[config.mk]
export PLATFORM = ihp-sg13g2
export DESIGN_NAME = cc_miss_request_unit
export DESIGN_NICKNAME = d
export VERILOG_FILES = /design/src/rtl/cc_pkg.sv /design/src/rtl/cc_outstanding_counter.sv /design/src/rtl/cc_miss_request_unit.sv
export SDC_FILE = /design/constraint.sdc
export NUM_CORES = 1
export LEC_CHECK = 0
export ABC_AREA = 1
export BUFFER_PORTS_ARGS = -buffer_cell sg13g2_buf_4
export CORE_ASPECT_RATIO = 1.2
export CORE_MARGIN = 25
export CORE_UTILIZATION = 45
export CTS_CLUSTER_DIAMETER = 60
export DETAILED_ROUTE_END_ITERATION = 10
export GPL_TIMING_DRIVEN = 0
export PLACE_DENSITY = 0.78
export SLEW_MARGIN = 30
export SYNTH_ARGS = -nofsm -noshare
export SYNTH_HDL_FRONTEND = slang
export SYNTH_HIERARCHICAL = 1
export SYNTH_SLANG_ARGS = --single-unit
[constraint.sdc]
create_clock -name clk -period 1.55 [get_ports clk]
set_input_delay 0.31 -clock clk [delete_from_list [all_inputs] [get_ports clk]]
set_output_delay 0.31 -clock clk [all_outputs]
set_load 0.02 [all_outputs]
[src/rtl/cc_pkg.sv]
// Shared cache-controller definitions: AXI burst constants,
// miss address field positions and the miss request FSM encoding.
package cc_pkg;

    localparam logic [1:0] AXI_BURST_WRAP = 2'b10;
    localparam logic [3:0] CC_ARLEN       = 4'd7;
    localparam logic [2:0] CC_ARSIZE      = 3'b011;

    localparam int TAG_MSB  = 31;
    localparam int TAG_LSB  = 15;
    localparam int IDX_MSB  = 14;
    localparam int IDX_LSB  = 6;
    localparam int WORD_MSB = 5;
    localparam int WORD_LSB = 3;

    typedef enum logic {
        IDLE   = 1'b0,
        AR_REQ = 1'b1
    } miss_req_state_t;

    // Critical word first: keep tag/index/word, drop the byte offset.
    function automatic logic [31:0] cc_beat_addr(input logic [31:0] a);
        return {a[31:WORD_LSB], 3'b000};
    endfunction

endpackage

[src/rtl/cc_outstanding_counter.sv]
// Count of line fills in flight; an rlast seen with nothing
// in flight is ignored and raises a sticky error flag.
module cc_outstanding_counter #(
    parameter int MAX = 4
) (
    input  logic       clk,
    input  logic       rst_n,
    input  logic       inc,
    input  logic       dec,
    output logic [2:0] count,
    output logic       at_limit,
    output logic       err
);

    logic [2:0] count_q;
    logic [2:0] count_d;
    logic       err_q;
    logic       err_d;

    always_ff @(posedge clk) begin
        if (!rst_n) begin
            count_q <= 3'd0;
            err_q   <= 1'b0;
        end else begin
            count_q <= count_d;
            err_q   <= err_d;
        end
    end

    always_comb begin
        count_d = count_q;
        err_d   = err_q;
        if (dec && (count_q == 3'd0)) begin
            err_d = 1'b1;
            if (inc) begin
                count_d = count_q + 3'd1;
            end
        end else if (inc && !dec) begin
            count_d = count_q + 3'd1;
        end else if (dec && !inc) begin
            count_d = count_q - 3'd1;
        end
    end

    assign count    = count_q;
    assign at_limit = (count_q >= 3'(MAX));
    assign err      = err_q;

endmodule

[src/rtl/cc_miss_request_unit.sv]
// Accepts a cache miss, pushes its address to the fill FIFO and
// issues one 8-beat WRAP AR burst; throttles on FIFO full / fill limit.
module cc_miss_request_unit
    import cc_pkg::*;
#(
    parameter int MAX_OUTSTANDING = 4
) (
    input  logic        clk,
    input  logic        rst_n,
    input  logic        miss_req_valid_i,
    input  logic [31:0] miss_req_addr_i,
    output logic        miss_req_ready_o,
    input  logic        miss_addr_fifo_full_i,
    output logic        miss_addr_fifo_wren_o,
    output logic [31:0] miss_addr_fifo_wdata_o,
    output logic        mem_arvalid_o,
    input  logic        mem_arready_i,
    output logic [31:0] mem_araddr_o,
    output logic [3:0]  mem_arlen_o,
    output logic [2:0]  mem_arsize_o,
    output logic [1:0]  mem_arburst_o,
    input  logic        mem_rvalid_i,
    input  logic        mem_rready_i,
    input  logic        mem_rlast_i,
    output logic [2:0]  outstanding_o,
    output logic        protocol_err_o
);

    miss_req_state_t state_q;
    miss_req_state_t state_d;
    logic [31:0]     araddr_q;
    logic            accept;
    logic            rlast_hs;
    logic            at_limit;

    always_ff @(posedge clk) begin
        if (!rst_n) begin
            state_q <= IDLE;
        end else begin
            state_q <= state_d;
        end
    end

    always_comb begin
        state_d = state_q;
        unique case (state_q)
            IDLE:    if (accept) state_d = AR_REQ;
            AR_REQ:  if (mem_arready_i) state_d = IDLE;
            default: state_d = IDLE;
        endcase
    end

    // Ready is gated by rst_n so nothing is accepted while reset is held.
    always_comb begin
        miss_req_ready_o = rst_n
                         & (state_q == IDLE)
                         & !miss_addr_fifo_full_i
                         & !at_limit;
        accept                 = miss_req_valid_i & miss_req_ready_o;
        miss_addr_fifo_wren_o  = accept;
        miss_addr_fifo_wdata_o = miss_req_addr_i;
        mem_arvalid_o          = (state_q == AR_REQ);
        mem_araddr_o           = araddr_q;
        mem_arlen_o            = CC_ARLEN;
        mem_arsize_o           = CC_ARSIZE;
        mem_arburst_o          = AXI_BURST_WRAP;
    end

    always_ff @(posedge clk) begin
        if (!rst_n) begin
            araddr_q <= 32'd0;
        end else if (accept) begin
            araddr_q <= cc_beat_addr(miss_req_addr_i);
        end
    end

    assign rlast_hs = mem_rvalid_i & mem_rready_i & mem_rlast_i;

    cc_outstanding_counter #(
        .MAX (MAX_OUTSTANDING)
    ) u_outstanding (
        .clk      (clk),
        .rst_n    (rst_n),
        .inc      (accept),
        .dec      (rlast_hs),
        .count    (outstanding_o),
        .at_limit (at_limit),
        .err      (protocol_err_o)
    );

endmodule
==> results of run 1 <==
==> stage by stage <==
step                setup TNS (ps)  power [mW]  std cells  hold slack (ps)
floorplan                        0        1.51        332              316
global placement                 0        1.71        436              289
detailed placement            -538        1.73        451              294
CTS                              0        2.18        466              254
global route                 -1.68        2.27        468              246
finish                           0        2.16        468              269
==> routing by layer <==
metal	up-vias	track usage	routed length, um
Metal1	1183	-	-
Metal3	43	0.103	4130
Metal2	920	0.202	6020
Metal5	-	0	0
Metal4	0	0	215
==> cells in the final DEF (no fill, tap or decap), types with 3 or more instances in the layout <==
| cell | n |
|---|---|
| inv_1 | 43 |
| tielo | 6 |
| nor2b_1 | 29 |
| a21oi_1 | 4 |
| nor2_2 | 3 |
| nand2_2 | 3 |
| nand4_1 | 29 |
| nand3_1 | 8 |
| buf_1 | 73 |
| nand2_1 | 40 |
| buf_4 | 116 |
| nand2b_1 | 30 |
| tiehi | 40 |
| dfrbpq_1 | 33 |
==> power by group through the flow <==
stage | clock network, mW | registers [mW] | logic, mW
global placement | 0 | 1.28 | 0.433
floorplan | 0 | 1.30 | 0.213
finish | 0.444 | 1.26 | 0.456
global route | 0.508 | 1.27 | 0.498
detailed placement | 0 | 1.28 | 0.452
CTS | 0.462 | 1.26 | 0.455
==> flip-flops by register name, summed over array words and instances (netlist names) <==
register             flops
u_outstanding/err        1
mem_arvalid_o            1
mem_araddr_o            29
u_outstanding/count      3
==> path summary, 6_finish.rpt <==
kind | from | to | cells after the start
max | u_outstanding/count[2] | miss_addr_fifo_wren_o | 7
min | rst_n | mem_arvalid_o | 3
max reg2reg | u_outstanding/count[2] | u_outstanding/count[2] | 13
min reg2reg | u_outstanding/err | u_outstanding/err | 2
==> cell type report <==
| cell class | instances | area, um2 | area share |
|---|---|---|---|
| inverters | 38 | 209 | 0.0355 |
| multi-input cells | 153 | 1400 | 0.238 |
| repair buffers | 121 | 1630 | 0.279 |
| clock inverters | 6 | 32.7 | 0.00556 |
| clock buffers | 9 | 131 | 0.0223 |
| flip-flops and latches | 34 | 1670 | 0.284 |
| plain buffers | 61 | 466 | 0.0794 |
| tie cells | 46 | 334 | 0.0569 |
==> cell families after synthesis <==
family                 synth area share
other                           0.00580
AO/OA/AOI/OAI                    0.0135
buffers and inverters             0.179
AND/OR/NAND/NOR                   0.353
flip-flops                        0.444
XOR/XNOR                        0.00387
==> worst min-delay path, cell delays in order <==
cell and delay, ps:
buf_4 70, inv_1 50, a21oi_1 30
==> what timing repair did <==
item	CTS	global route
pin swaps	0	1
setup buffers	0	2
gates resized for setup	3	1
endpoints found under the setup margin	3	2
==> metrics list, run 1 <==
- The flow ran to the end, and the final reports show no timing, DRC or antenna violations.
- The detailed router finished its first iteration with roughly 170 violations.
- In this run the register-to-register setup slack is between 100 and 150 ps.
* Fill cell total of the finished layout: 417
- In the post-synthesis netlist, the cell with the most instances is buf_1.
* Most common cell on crit path: buf_4
- IR analysis of the VDD net gives a maximum drop of between 0.002 and 0.003 V.
- Remaining global-route overflow: 0
* Mapped Avg Cell Area: 13.0 um2
- Antenna diodes: 0
- Worst Path Required: ~1200 ps
- F_max: 0.690 GHz
- Once layout is done, the placed cells without fillers occupy 5870 um2.
- The die covers 20000 um2.
* YS warnings: 4
- Vias after detailed routing: 2146
* Share of the clock period used by the worst path: 0.935
* Global-route wire length before repair: around 16000 um
- Pint: roughly 1.7 mW
- Pins over their fanout limit: 0
* Path type of the worst setup path: flip-flop to primary output
- CTS Buf Count: 9
* CTS H-tree lvls: 3
- # Taps: 0
- Yosys top cell by area: dfrbpq_1
* Insertion delay of the later-clocked pin in the worst-skew pair: 230 ps
- The number of global-route vias before repair was 2251.
- The floorplan step defined a core boundary enclosing around 8100 um2.
- In this run the tool buffered the top-level ports with 104 buffer cells.
- For this run, the total global-route usage over all layers was measured as 0.0730.
- Wire length reported by the detailed router: 10400 um
* Number of storage elements in the synthesis netlist: 34
* Leakage power figure: 179 nW
- Most frequently used flop master after synthesis: dfrbpq_1
- Clock-pin slew was measured on the worst setup and hold paths at 40 ps.
- Entering global routing, the biggest net connects 9 pins.
- For this run, design rule violations remaining after detail routing come to 0.
- Count of buffering cells on the critical path with inverters included: 5
* Post-synth cell types: 21
* Die Span X: 133 um
* Worst hold path type: input pin to flip-flop
- CP cell instances: nor2_2, nand3_1, buf_1, buf_4, buf_2, inv_2, buf_4
* Leading post-synthesis cells by instance count: buf_1 (57), nand2_1 (40), inv_1 (38), dfrbpq_1 (34), nand2b_1 (30)
- Sw frac: 0.213
* Cts hold-fix bufs: 0
- On the critical path, the stage with the largest delay is an instance of dfrbpq_2.
- Growth of design area from synthesis to finish: 56.4%
- After detailed routing, the number of vias per cell comes to ~4.6.
* Initial core utilization: 0.462
- The die is approximately 150 um tall.
* Worst EP arrival: between 1000 and 1500 ps
* CTS Sinks: 34
- Layout Nets: ~500
- Summing all placed instances gives a cell area of approximately 5700 um2.
- Fraction of layout instances using a drive strength above 1: 0.274
- Of the total power, the clock network draws 0.205.
- Of the total power, registers draw 0.584.
- Switching power: approximately 0.46 mW
- Once detail routing completed, the nets flagged for antenna violations numbered 0.
* Type of element capturing the critical path: primary output
* Max-cap violation count: 0
- Final setup fails: 0
* Relative contribution of combinational cells to total power: 0.211
* Synthesized instance count: 289
- Measured on the finished design, the core utilization comes to 0.723.
- Worst setup timing slack at the placement stage: -214 ps
* Number of detailed-routing iterations run before antenna repair: 4
* Final Hold Vio Count: 0
- Critical Path Start Type: flip-flop
- Buffer cell driving the clock tree root: buf_4
- The HPWL after detailed placement is 8860 um.
- Power density over the cells: approximately 370 nW/um2
* Worst slew pin tran: slightly above 200 ps
- TritonCTS built the clock tree.
- Proportion of synthesized chip area in sequential cells: 0.444
- After detailed routing, the average wire length per cell comes to roughly 22 um.
* Ranking of synthesized cells by area: dfrbpq_1 (44%), buf_1 (11%), nand4_1 (8.4%)
- 120 I/O pins were placed.
* Number of antenna violations at the first check in global routing: 0
* Cell row count: 26
- Final Slew Violations: 0
- After synthesis the cells add up to about 3800 um2.
- The worst path needs 1450 ps of the cycle, external delays included.
- On the worst path, the slowest cell contributes a delay of about 210 ps.
- Buffers from clock root to sink, at most: 2
* Largest clock skew in the final design: 6.15 ps
- Worst-path maximum fanout: 8
- In this design, the largest share of critical-path delay is due to buffers and inverters.
- At the end of routability-driven placement, the weighted congestion stood at 0.571.
- Across all setup checks in the final design, the least slack found is 100 ps.
- In this run the tightest slew margin relative to its limit is 0.917.
- Top-area cell type share of the netlist area: 0.444
Note: power is estimated with default switching activity, not from simulation.
==> run 2: changes to the inputs <==
--- a/config.mk
+++ b/config.mk
@@ -9,13 +9,12 @@
 export BUFFER_PORTS_ARGS = -buffer_cell sg13g2_buf_4
 export CORE_ASPECT_RATIO = 1.2
 export CORE_MARGIN = 25
-export CORE_UTILIZATION = 45
+export CORE_UTILIZATION = 44
 export CTS_CLUSTER_DIAMETER = 60
 export DETAILED_ROUTE_END_ITERATION = 10
 export GPL_TIMING_DRIVEN = 0
-export PLACE_DENSITY = 0.78
+export PLACE_DENSITY = 0.81
 export SLEW_MARGIN = 30
 export SYNTH_ARGS = -nofsm -noshare
 export SYNTH_HDL_FRONTEND = slang
-export SYNTH_HIERARCHICAL = 1
 export SYNTH_SLANG_ARGS = --single-unit
==> run 2 against run 1 <==
Effect of this change:
- maximum frequency up 8.6%
- die area down 9.8%
- sequential power about the same
- critical endpoint is now mem_araddr_o[4]
- worst hold slack better by 19 ps
==> metrics list, run 2 <==
- Worst-path maximum fanout: 8 (unchanged)
- The routability-driven placement congestion ratio is 0.571 (about the same).
- The clock sink count came to 34 (unchanged).
* Number of detailed-routing iterations run before antenna repair: 4 (unchanged)
* Growth of design area from synthesis to finish: 66.0%
* Antenna diodes: 0 (unchanged)
- The sequential element share of the synthesized area is 0.534 (+0.0901).
- Library cell contributing the largest single delay on the critical path: dfrbpq_1
- The highest cell delay on the worst timing path came to 210 ps (about the same).
- Depth of the worst register-to-register path: 10 (-3)
* Amount of wire on Metal4 after detailed routing: 58 um (-73%)
- Clock tree from TritonCTS: built
* Number of top-level design ports: 120 (unchanged)
- The pin slew with the least headroom to its limit was 215 ps (+7.61 ps).
* Final setup fails: 0 (unchanged)
* Capturing element of the worst setup path: mem_araddr_o[4]
- The library cells used most frequently in the layout, excluding fill and tap cells, are buf_4 (115), buf_1 (58), inv_1 (41).
- Worst-case vdd ir drop: 0.00256 V (-10%)
- CTS H-tree lvls: 3 (unchanged)
* Number of storage elements in the synthesis netlist: 34 (unchanged)
- Initial DRC Count: 69 (-59%)
* Ranking of synthesized cells by area: dfrbpq_1 (53%), buf_1 (11%), a21oi_1 (9.0%)
- HPWL Detailed: 7650 um (-14%)
- The overall global routing resource usage was 0.0680 (-0.00504).
- By count the netlist is led by buf_1 (49), inv_1 (35), dfrbpq_1 (34), a21oi_1 (31), o21ai_1 (29).
- The count of port buffers added during placement came to 104 (unchanged).
- The upper clock frequency limit was 0.749 GHz (+8.6%).
* Worst hold path type: input pin to flip-flop
* Clock-pin slew reported for the worst setup and hold paths after clock tree synthesis: 40 ps (about the same)
- The number of global-route vias before repair is 1786 (-21%).
- Cts hold-fix bufs: 0 (unchanged)
* CTS Buf Count: 9 (unchanged)
- The worst setup path is launched from a flip-flop.
- Buffers from clock root to sink, at most: 2 (unchanged)
* Worst-case hold slack: 288 ps (+18.8 ps)
- The number of unique standard cell types used by synthesis is 22 (+4.8%).
- STA classifies the critical path endpoint as a flip-flop.
- Remaining global-route overflow: 0 (unchanged)
- Fraction of layout instances using a drive strength above 1: 0.312 (+0.0385)
* Layout Nets: 427 (-15%)
* Clock period minus final worst setup slack: 1340 ps (-115 ps)
* Final Slew Violations: 0 (unchanged)
* Final routed wire length divided by cell count: 22.2 um (+0.45%)
* YS warnings: 1 (-3)
- The final clock period utilization by the worst path was 0.861 (-0.0739).
- Summed instance area of the synthesized netlist: 3120 um2 (-17%)
* R2r startpoint: mem_arvalid_o
* Amount of wire on Metal3 after detailed routing: 3460 um (-16%)
* Pins over their fanout limit: 0 (unchanged)
- Worst Path Required: 1650 ps (+410 ps)
- The ratio of total power to cell area was 411 nW/um2 (+12%).
- The setup TNS came to 0 ps (unchanged).
- Number of antenna violations at the first check in global routing: 0 (unchanged)
* Yosys top cell by area: dfrbpq_1
- The static leakage power was 148 nW (-17%).
* Wire length reported by the detailed router: 8700 um (-16%)
- The count of standard-cell rows was 24 (-7.7%).
- The final worst setup slack came to 215 ps (+115 ps).
* Most common cell after layout, fill and taps aside: buf_4
- Vias after detailed routing: 1691 (-21%)
- Insertion delay of the later-clocked pin in the worst-skew pair: 230 ps (about the same)
* Capturing point of the worst reg2reg path: mem_araddr_o[4]
- The endpoint arrival time on the critical path came to 1440 ps (+300 ps).
- The number of hold violations in the final report is 0 (unchanged).
* Remaining antenna violation count after routing: 0 (unchanged)
* Most frequently used flop master after synthesis: dfrbpq_1
- The tree is rooted in a buf_4.
- The wire length of the first global-routing pass was 12700 um (-19%).
* Die Span X: 127 um (-4.9%)
- The total power came to 2.13 mW (-1.6%).
- The starting utilization of the core area was 0.450 (-0.0120).
- Source of the critical timing path: mem_arvalid_o
- Core outline area: 6920 um2 (-15%)
- Max-cap violation count: 0 (unchanged)
- The setup clock skew after layout came to 5.01 ps (-1.14 ps).
- Path type of the worst setup path: flip-flop to flip-flop
* Result of the run: finished, final reports clean
- The worst slew margin relative to its limit came to 0.914 (-0.00304).
* Largest net degree at the start of global routing: 9 (unchanged)
- Walking the worst path, the cells encountered are inv_1, nand2_1, nor2_2, nand2_1, buf_4, buf_2, buf_1, buf_4, buf_1, a21oi_1.
- Yosys instantiated no cell more often than buf_1.
- The DRC violation count after routing was 0 (unchanged).
- The detailed-routing wirelength on Metal2 is 5170 um (-14%).
* Synthesized instance count: 219 (-24%)
* Height of the die: 142 um (-5.2%)
* Max reg flops: 29 (unchanged)
* Floorplan die area: 18000 um2 (-9.8%)
* RSZ-0062 raised after global routing: false
* Worst setup timing slack at the placement stage: 62.4 ps (+276 ps)
* # Taps: 0 (unchanged)
- The number of instances resized during post-cts repair was 0 (-3).
- The top cell type's share of synthesized area is 0.534 (+0.0901).
- Slack of the worst reg-to-reg path: 210 ps (+80 ps)
- The mean instance size in the synthesized netlist came to 14.2 um2 (+9.7%).
- The mean number of vias per cell was 4.32 (-5.7%).
- Setup Fix Bufs, Post-CTS: 0 (unchanged)
==> run 2: cell types whose count changed after synthesis, sizes merged, moves of 5 or more <==
cell / delta
nor2b: -27
nand3: -5
nand2: -31
nand2b: -29
o21ai: +29
a21oi: +27
nand4: -28
buf: -7
==> run 2: routing by layer <==
layer / share of wire / GRT usage / up-vias
Metal3: 0.40 / 0.0995 / 19
Metal5: 0 / 0 / -
Metal1: - / - / 971
Metal2: 0.59 / 0.182 / 701
Metal4: 0.0067 / 0 / 0
==> run 2: area by class of cell <==
type	instances	area, um2
tie	46	334
multi-input combinational	93	829
fill	337	1750
timing repair buffer	113	1570
clock inverter	6	32.7
sequential	34	1670
inverter	36	198
buffer	54	412
clock buffer	9	131
==> run 2: worst min-delay path by stage <==
stage                             start          endpoint  slack, ps  cells past startpoint
CTS                 miss_req_addr_i[12]  mem_araddr_o[12]        280                      3
global placement       mem_araddr_o[12]  mem_araddr_o[12]        280                      2
detailed placement     mem_araddr_o[14]  mem_araddr_o[14]        280                      2
finish              miss_req_addr_i[12]  mem_araddr_o[12]        290                      3
global route        miss_req_addr_i[30]  mem_araddr_o[30]        260                      3
floorplan              mem_araddr_o[10]  mem_araddr_o[10]        330                      2
==> run 2: through the flow <==
step / util / instances / instance area, um2
final: 0.748 / 391 / 5180
after global routing: 0.748 / 391 / 5180
after CTS: 0.748 / 391 / 5180
after detailed placement: 0.724 / 376 / 5010
after global placement: 0.715 / 367 / 4950
after floorplan: - / 263 / 3440
==> run 2: power breakdown <==
group / internal, mW / total, mW / switching, mW
Combinational: 0.200 / 0.407 / 0.207
Sequential: 1.26 / 1.28 / 0.0219
Clock: 0.224 / 0.442 / 0.218
==> run 2: worst max-delay path: cells and delay by family (launching register included) <==
| kind | cells | cell delay [ps] |
|---|---|---|
| buf+inv | 6 | 760 |
| flops | 1 | 210 |
| compound gates | 1 | 100 |
| simple gates | 3 | 150 |
==> run 2: cell families (layout without fill, tap and decap cells) <==
family / Yosys count / in the layout / synth area share
simple gates: 31 / 31 / 0.0820
other cells: 2 / 46 / 0.00465
xor+xnor: 1 / 1 / 0.00465
buf+inv: 90 / 218 / 0.195
compound gates: 61 / 61 / 0.179
flops: 34 / 34 / 0.534
==> run 3: changes to the inputs <==
--- a/config.mk
+++ b/config.mk
@@ -7,7 +7,7 @@
 export LEC_CHECK = 0
 export ABC_AREA = 1
 export BUFFER_PORTS_ARGS = -buffer_cell sg13g2_buf_4
-export CORE_ASPECT_RATIO = 1.2
+export CORE_ASPECT_RATIO = 1.25
 export CORE_MARGIN = 25
 export CORE_UTILIZATION = 44
 export CTS_CLUSTER_DIAMETER = 60
==> run 3 against run 2 <==
Effect of this change:
- first-iteration DRC count unchanged
- maximum frequency rose by 2.8%
- core utilization is 1.9 points higher
- die area about the same
- design area did not move
- setup slack improved by 37 ps
- largest power group unchanged
- highest routed layer unchanged
==> metrics list, run 3 (synthesis results as in run 2) <==
- The flow ran to the end, and the final reports show no timing, DRC or antenna violations.
* Core outline area: 6750 um2 (-2.5%)
* CTS Buf Count: 9 (unchanged)
- The count of max-cap constraint violations is 0 (unchanged).
- Antenna diodes: 0 (unchanged)
- The summed area of non-filler cells in the final layout is 5180 um2 (unchanged).
* Post-CTS Resized: 0 (unchanged)
* Vias after detailed routing: 1636 (-3.3%)
- Buffers from clock root to sink, at most: 2 (unchanged)
- Most common cell after layout, fill and taps aside: buf_4
- The number of hold violations in the final report came to 0 (unchanged).
- Power density over the cells: 412 nW/um2 (about the same)
- The final antenna-violating net count was 0 (unchanged).
- Layout Nets: 427 (unchanged)
* Worst-case vdd ir drop: 0.00511 V (+100%)
- The insertion delay of the later-clocked pin in the worst-skew pair is 220 ps (about the same).
* Post-route DRC: 0 (unchanged)
- Initial DRC Count: 69 (unchanged)
* Sum of negative setup slack: 0 ps (unchanged)
* Number of top-level design ports: 120 (unchanged)
- The pin slew with the least headroom to its limit is 201 ps (-14.1 ps).
- Clock tree from TritonCTS: built
* Clock-pin slew reported for the worst setup and hold paths after clock tree synthesis: 40 ps (about the same)
* Worst EP arrival: 1400 ps (-40 ps)
- Number of detailed-routing iterations run before antenna repair: 4 (unchanged)
* Max reg flops: 29 (unchanged)
- The placed standard-cell area came to 5010 um2 (unchanged).
- Worst Hold Path Cells: 2 (-1)
- The number of cells on the worst reg-to-reg path came to 10 (unchanged).
- Via-to-Cell Ratio: 4.18 (-3.3%)
* HPWL Detailed: 7770 um (+1.6%)
- The overall global routing resource usage was 0.0687 (+0.000731).
- Normalized max-slew margin: 0.920 (+0.00563)
- Die Span X: 125 um (-1.2%)
- The final-report setup violation count is 0 (unchanged).
- Height of the die: 144 um (+1.3%)
- The number of antenna violations at the first check in global routing is 0 (unchanged).
- The worst register-to-register path begins at u_outstanding.count[2].
* # Taps: 0 (unchanged)
- F_max: 0.770 GHz (+2.8%)
* Cell row count: 24 (unchanged)
* Pins over their fanout limit: 0 (unchanged)
- Fraction of layout instances using a drive strength above 1: 0.312 (unchanged)
* Remaining global-route overflow: 0 (unchanged)
- Number of port buffers: 104 (unchanged)
- Initial core utilization: 0.462 (+0.0116)
- Leaving out fill and tap cells, the most frequent cells in the layout are buf_4 (115), buf_1 (58), inv_1 (41).
* Cts hold-fix bufs: 0 (unchanged)
* Largest clock skew in the final design: 4.13 ps (-0.879 ps)
- Final Slew Violations: 0 (unchanged)
- Count of placed standard cells including taps: 376 (unchanged)
- The tree is rooted in a buf_4.
- The most critical setup path has its endpoint at mem_araddr_o[8].
- Worst Path Required: 1650 ps (about the same)
* RSZ-0062 raised after global routing: false
- The total power came to 2.13 mW (about the same).
- Final cell count without fillers: 391 (unchanged)
- The wire length after detailed routing was 8780 um (+0.93%).
- Final routed wire length divided by cell count: 22.4 um (+0.93%)
- Share of the clock period used by the worst path: 0.838 (-0.0236)
* Path type of the worst setup path: flip-flop to flip-flop
- Share of the core filled with cells in the final layout: 0.767 (+0.0193)
- STA classifies the critical path endpoint as a flip-flop.
- The area overhead of the layout relative to synthesis was 66.0% (unchanged).
- The number of global-route vias before repair is 1725 (-3.4%).
- The setup fix buffers added after clock tree synthesis was 0 (unchanged).
* Critical Path Start Type: flip-flop
- CTS H-tree lvls: 3 (unchanged)
* Final weighted congestion of routability-driven global placement: 0.557 (-2.4%)
* Source of the critical timing path: u_outstanding.count[2]
- The largest fanout on the critical path came to 8 (unchanged).
- Leakage power figure: 138 nW (-6.7%)
- Capturing point of the worst reg2reg path: mem_araddr_o[8]
* Worst hold path type: flip-flop to flip-flop
* Clock period minus final worst setup slack: 1300 ps (-36.6 ps)
* Global-route wire length before repair: 13000 um (+2.9%)
- The largest net degree at the start of global routing was 9 (unchanged).
- The die area came to 18100 um2 (about the same).
- The setup slack of the most critical reg-to-reg path was 250 ps (+40 ps).
- The clock sink count is 34 (unchanged).
-- run 3: final cells by class --
| cell class | count | area, um2 |
|---|---|---|
| tie | 46 | 334 |
| multi-input combinational | 93 | 829 |
| timing repair buffer | 113 | 1570 |
| clock inverter | 6 | 32.7 |
| sequential | 34 | 1670 |
| clock buffer | 9 | 131 |
| fill | 317 | 1570 |
| buffer | 54 | 412 |
| inverter | 36 | 198 |
-- run 3: worst max-delay path: stages, from the launching register on --
cell and delay, ps:
dfrbpq_1 210, inv_2 60, nand2_2 40, nor2_2 40, nand2_1 40, buf_4 110
buf_2 90, buf_1 180, buf_4 160, buf_1 160, a21oi_1 100
-- run 3: metal layers --
layer / vias to the layer above / routed length, um / global-route usage
Metal1: 970 / - / -
Metal2: 659 / 5440 / 0.193
Metal3: 7 / 3300 / 0.0926
Metal4: 0 / 40 / 0
Metal5: - / 0 / 0
-- run 3: worst min path at each step --
| stage | startpoint | end | slack [ps] |
|---|---|---|---|
| global route | miss_req_addr_i[25] | mem_araddr_o[25] | 270 |
| detailed placement | mem_araddr_o[29] | mem_araddr_o[29] | 280 |
| finish | mem_araddr_o[29] | mem_araddr_o[29] | 290 |
| floorplan | mem_araddr_o[10] | mem_araddr_o[10] | 330 |
| CTS | miss_req_addr_i[16] | mem_araddr_o[16] | 280 |
| global placement | mem_araddr_o[15] | mem_araddr_o[15] | 280 |
-- run 3: report_power, final --
| part | internal (mW) | switching (mW) |
|---|---|---|
| sequential | 1.26 | 0.0216 |
| clock | 0.224 | 0.218 |
| combinational | 0.200 | 0.208 |
| total | 1.68 | 0.448 |
-- run 3: per-stage QoR --
step	hold slack (ps)	setup slack, ps
detailed placement	282	88.2
floorplan	325	440
global route	270	145
global placement	278	345
finish	289	251
CTS	283	224
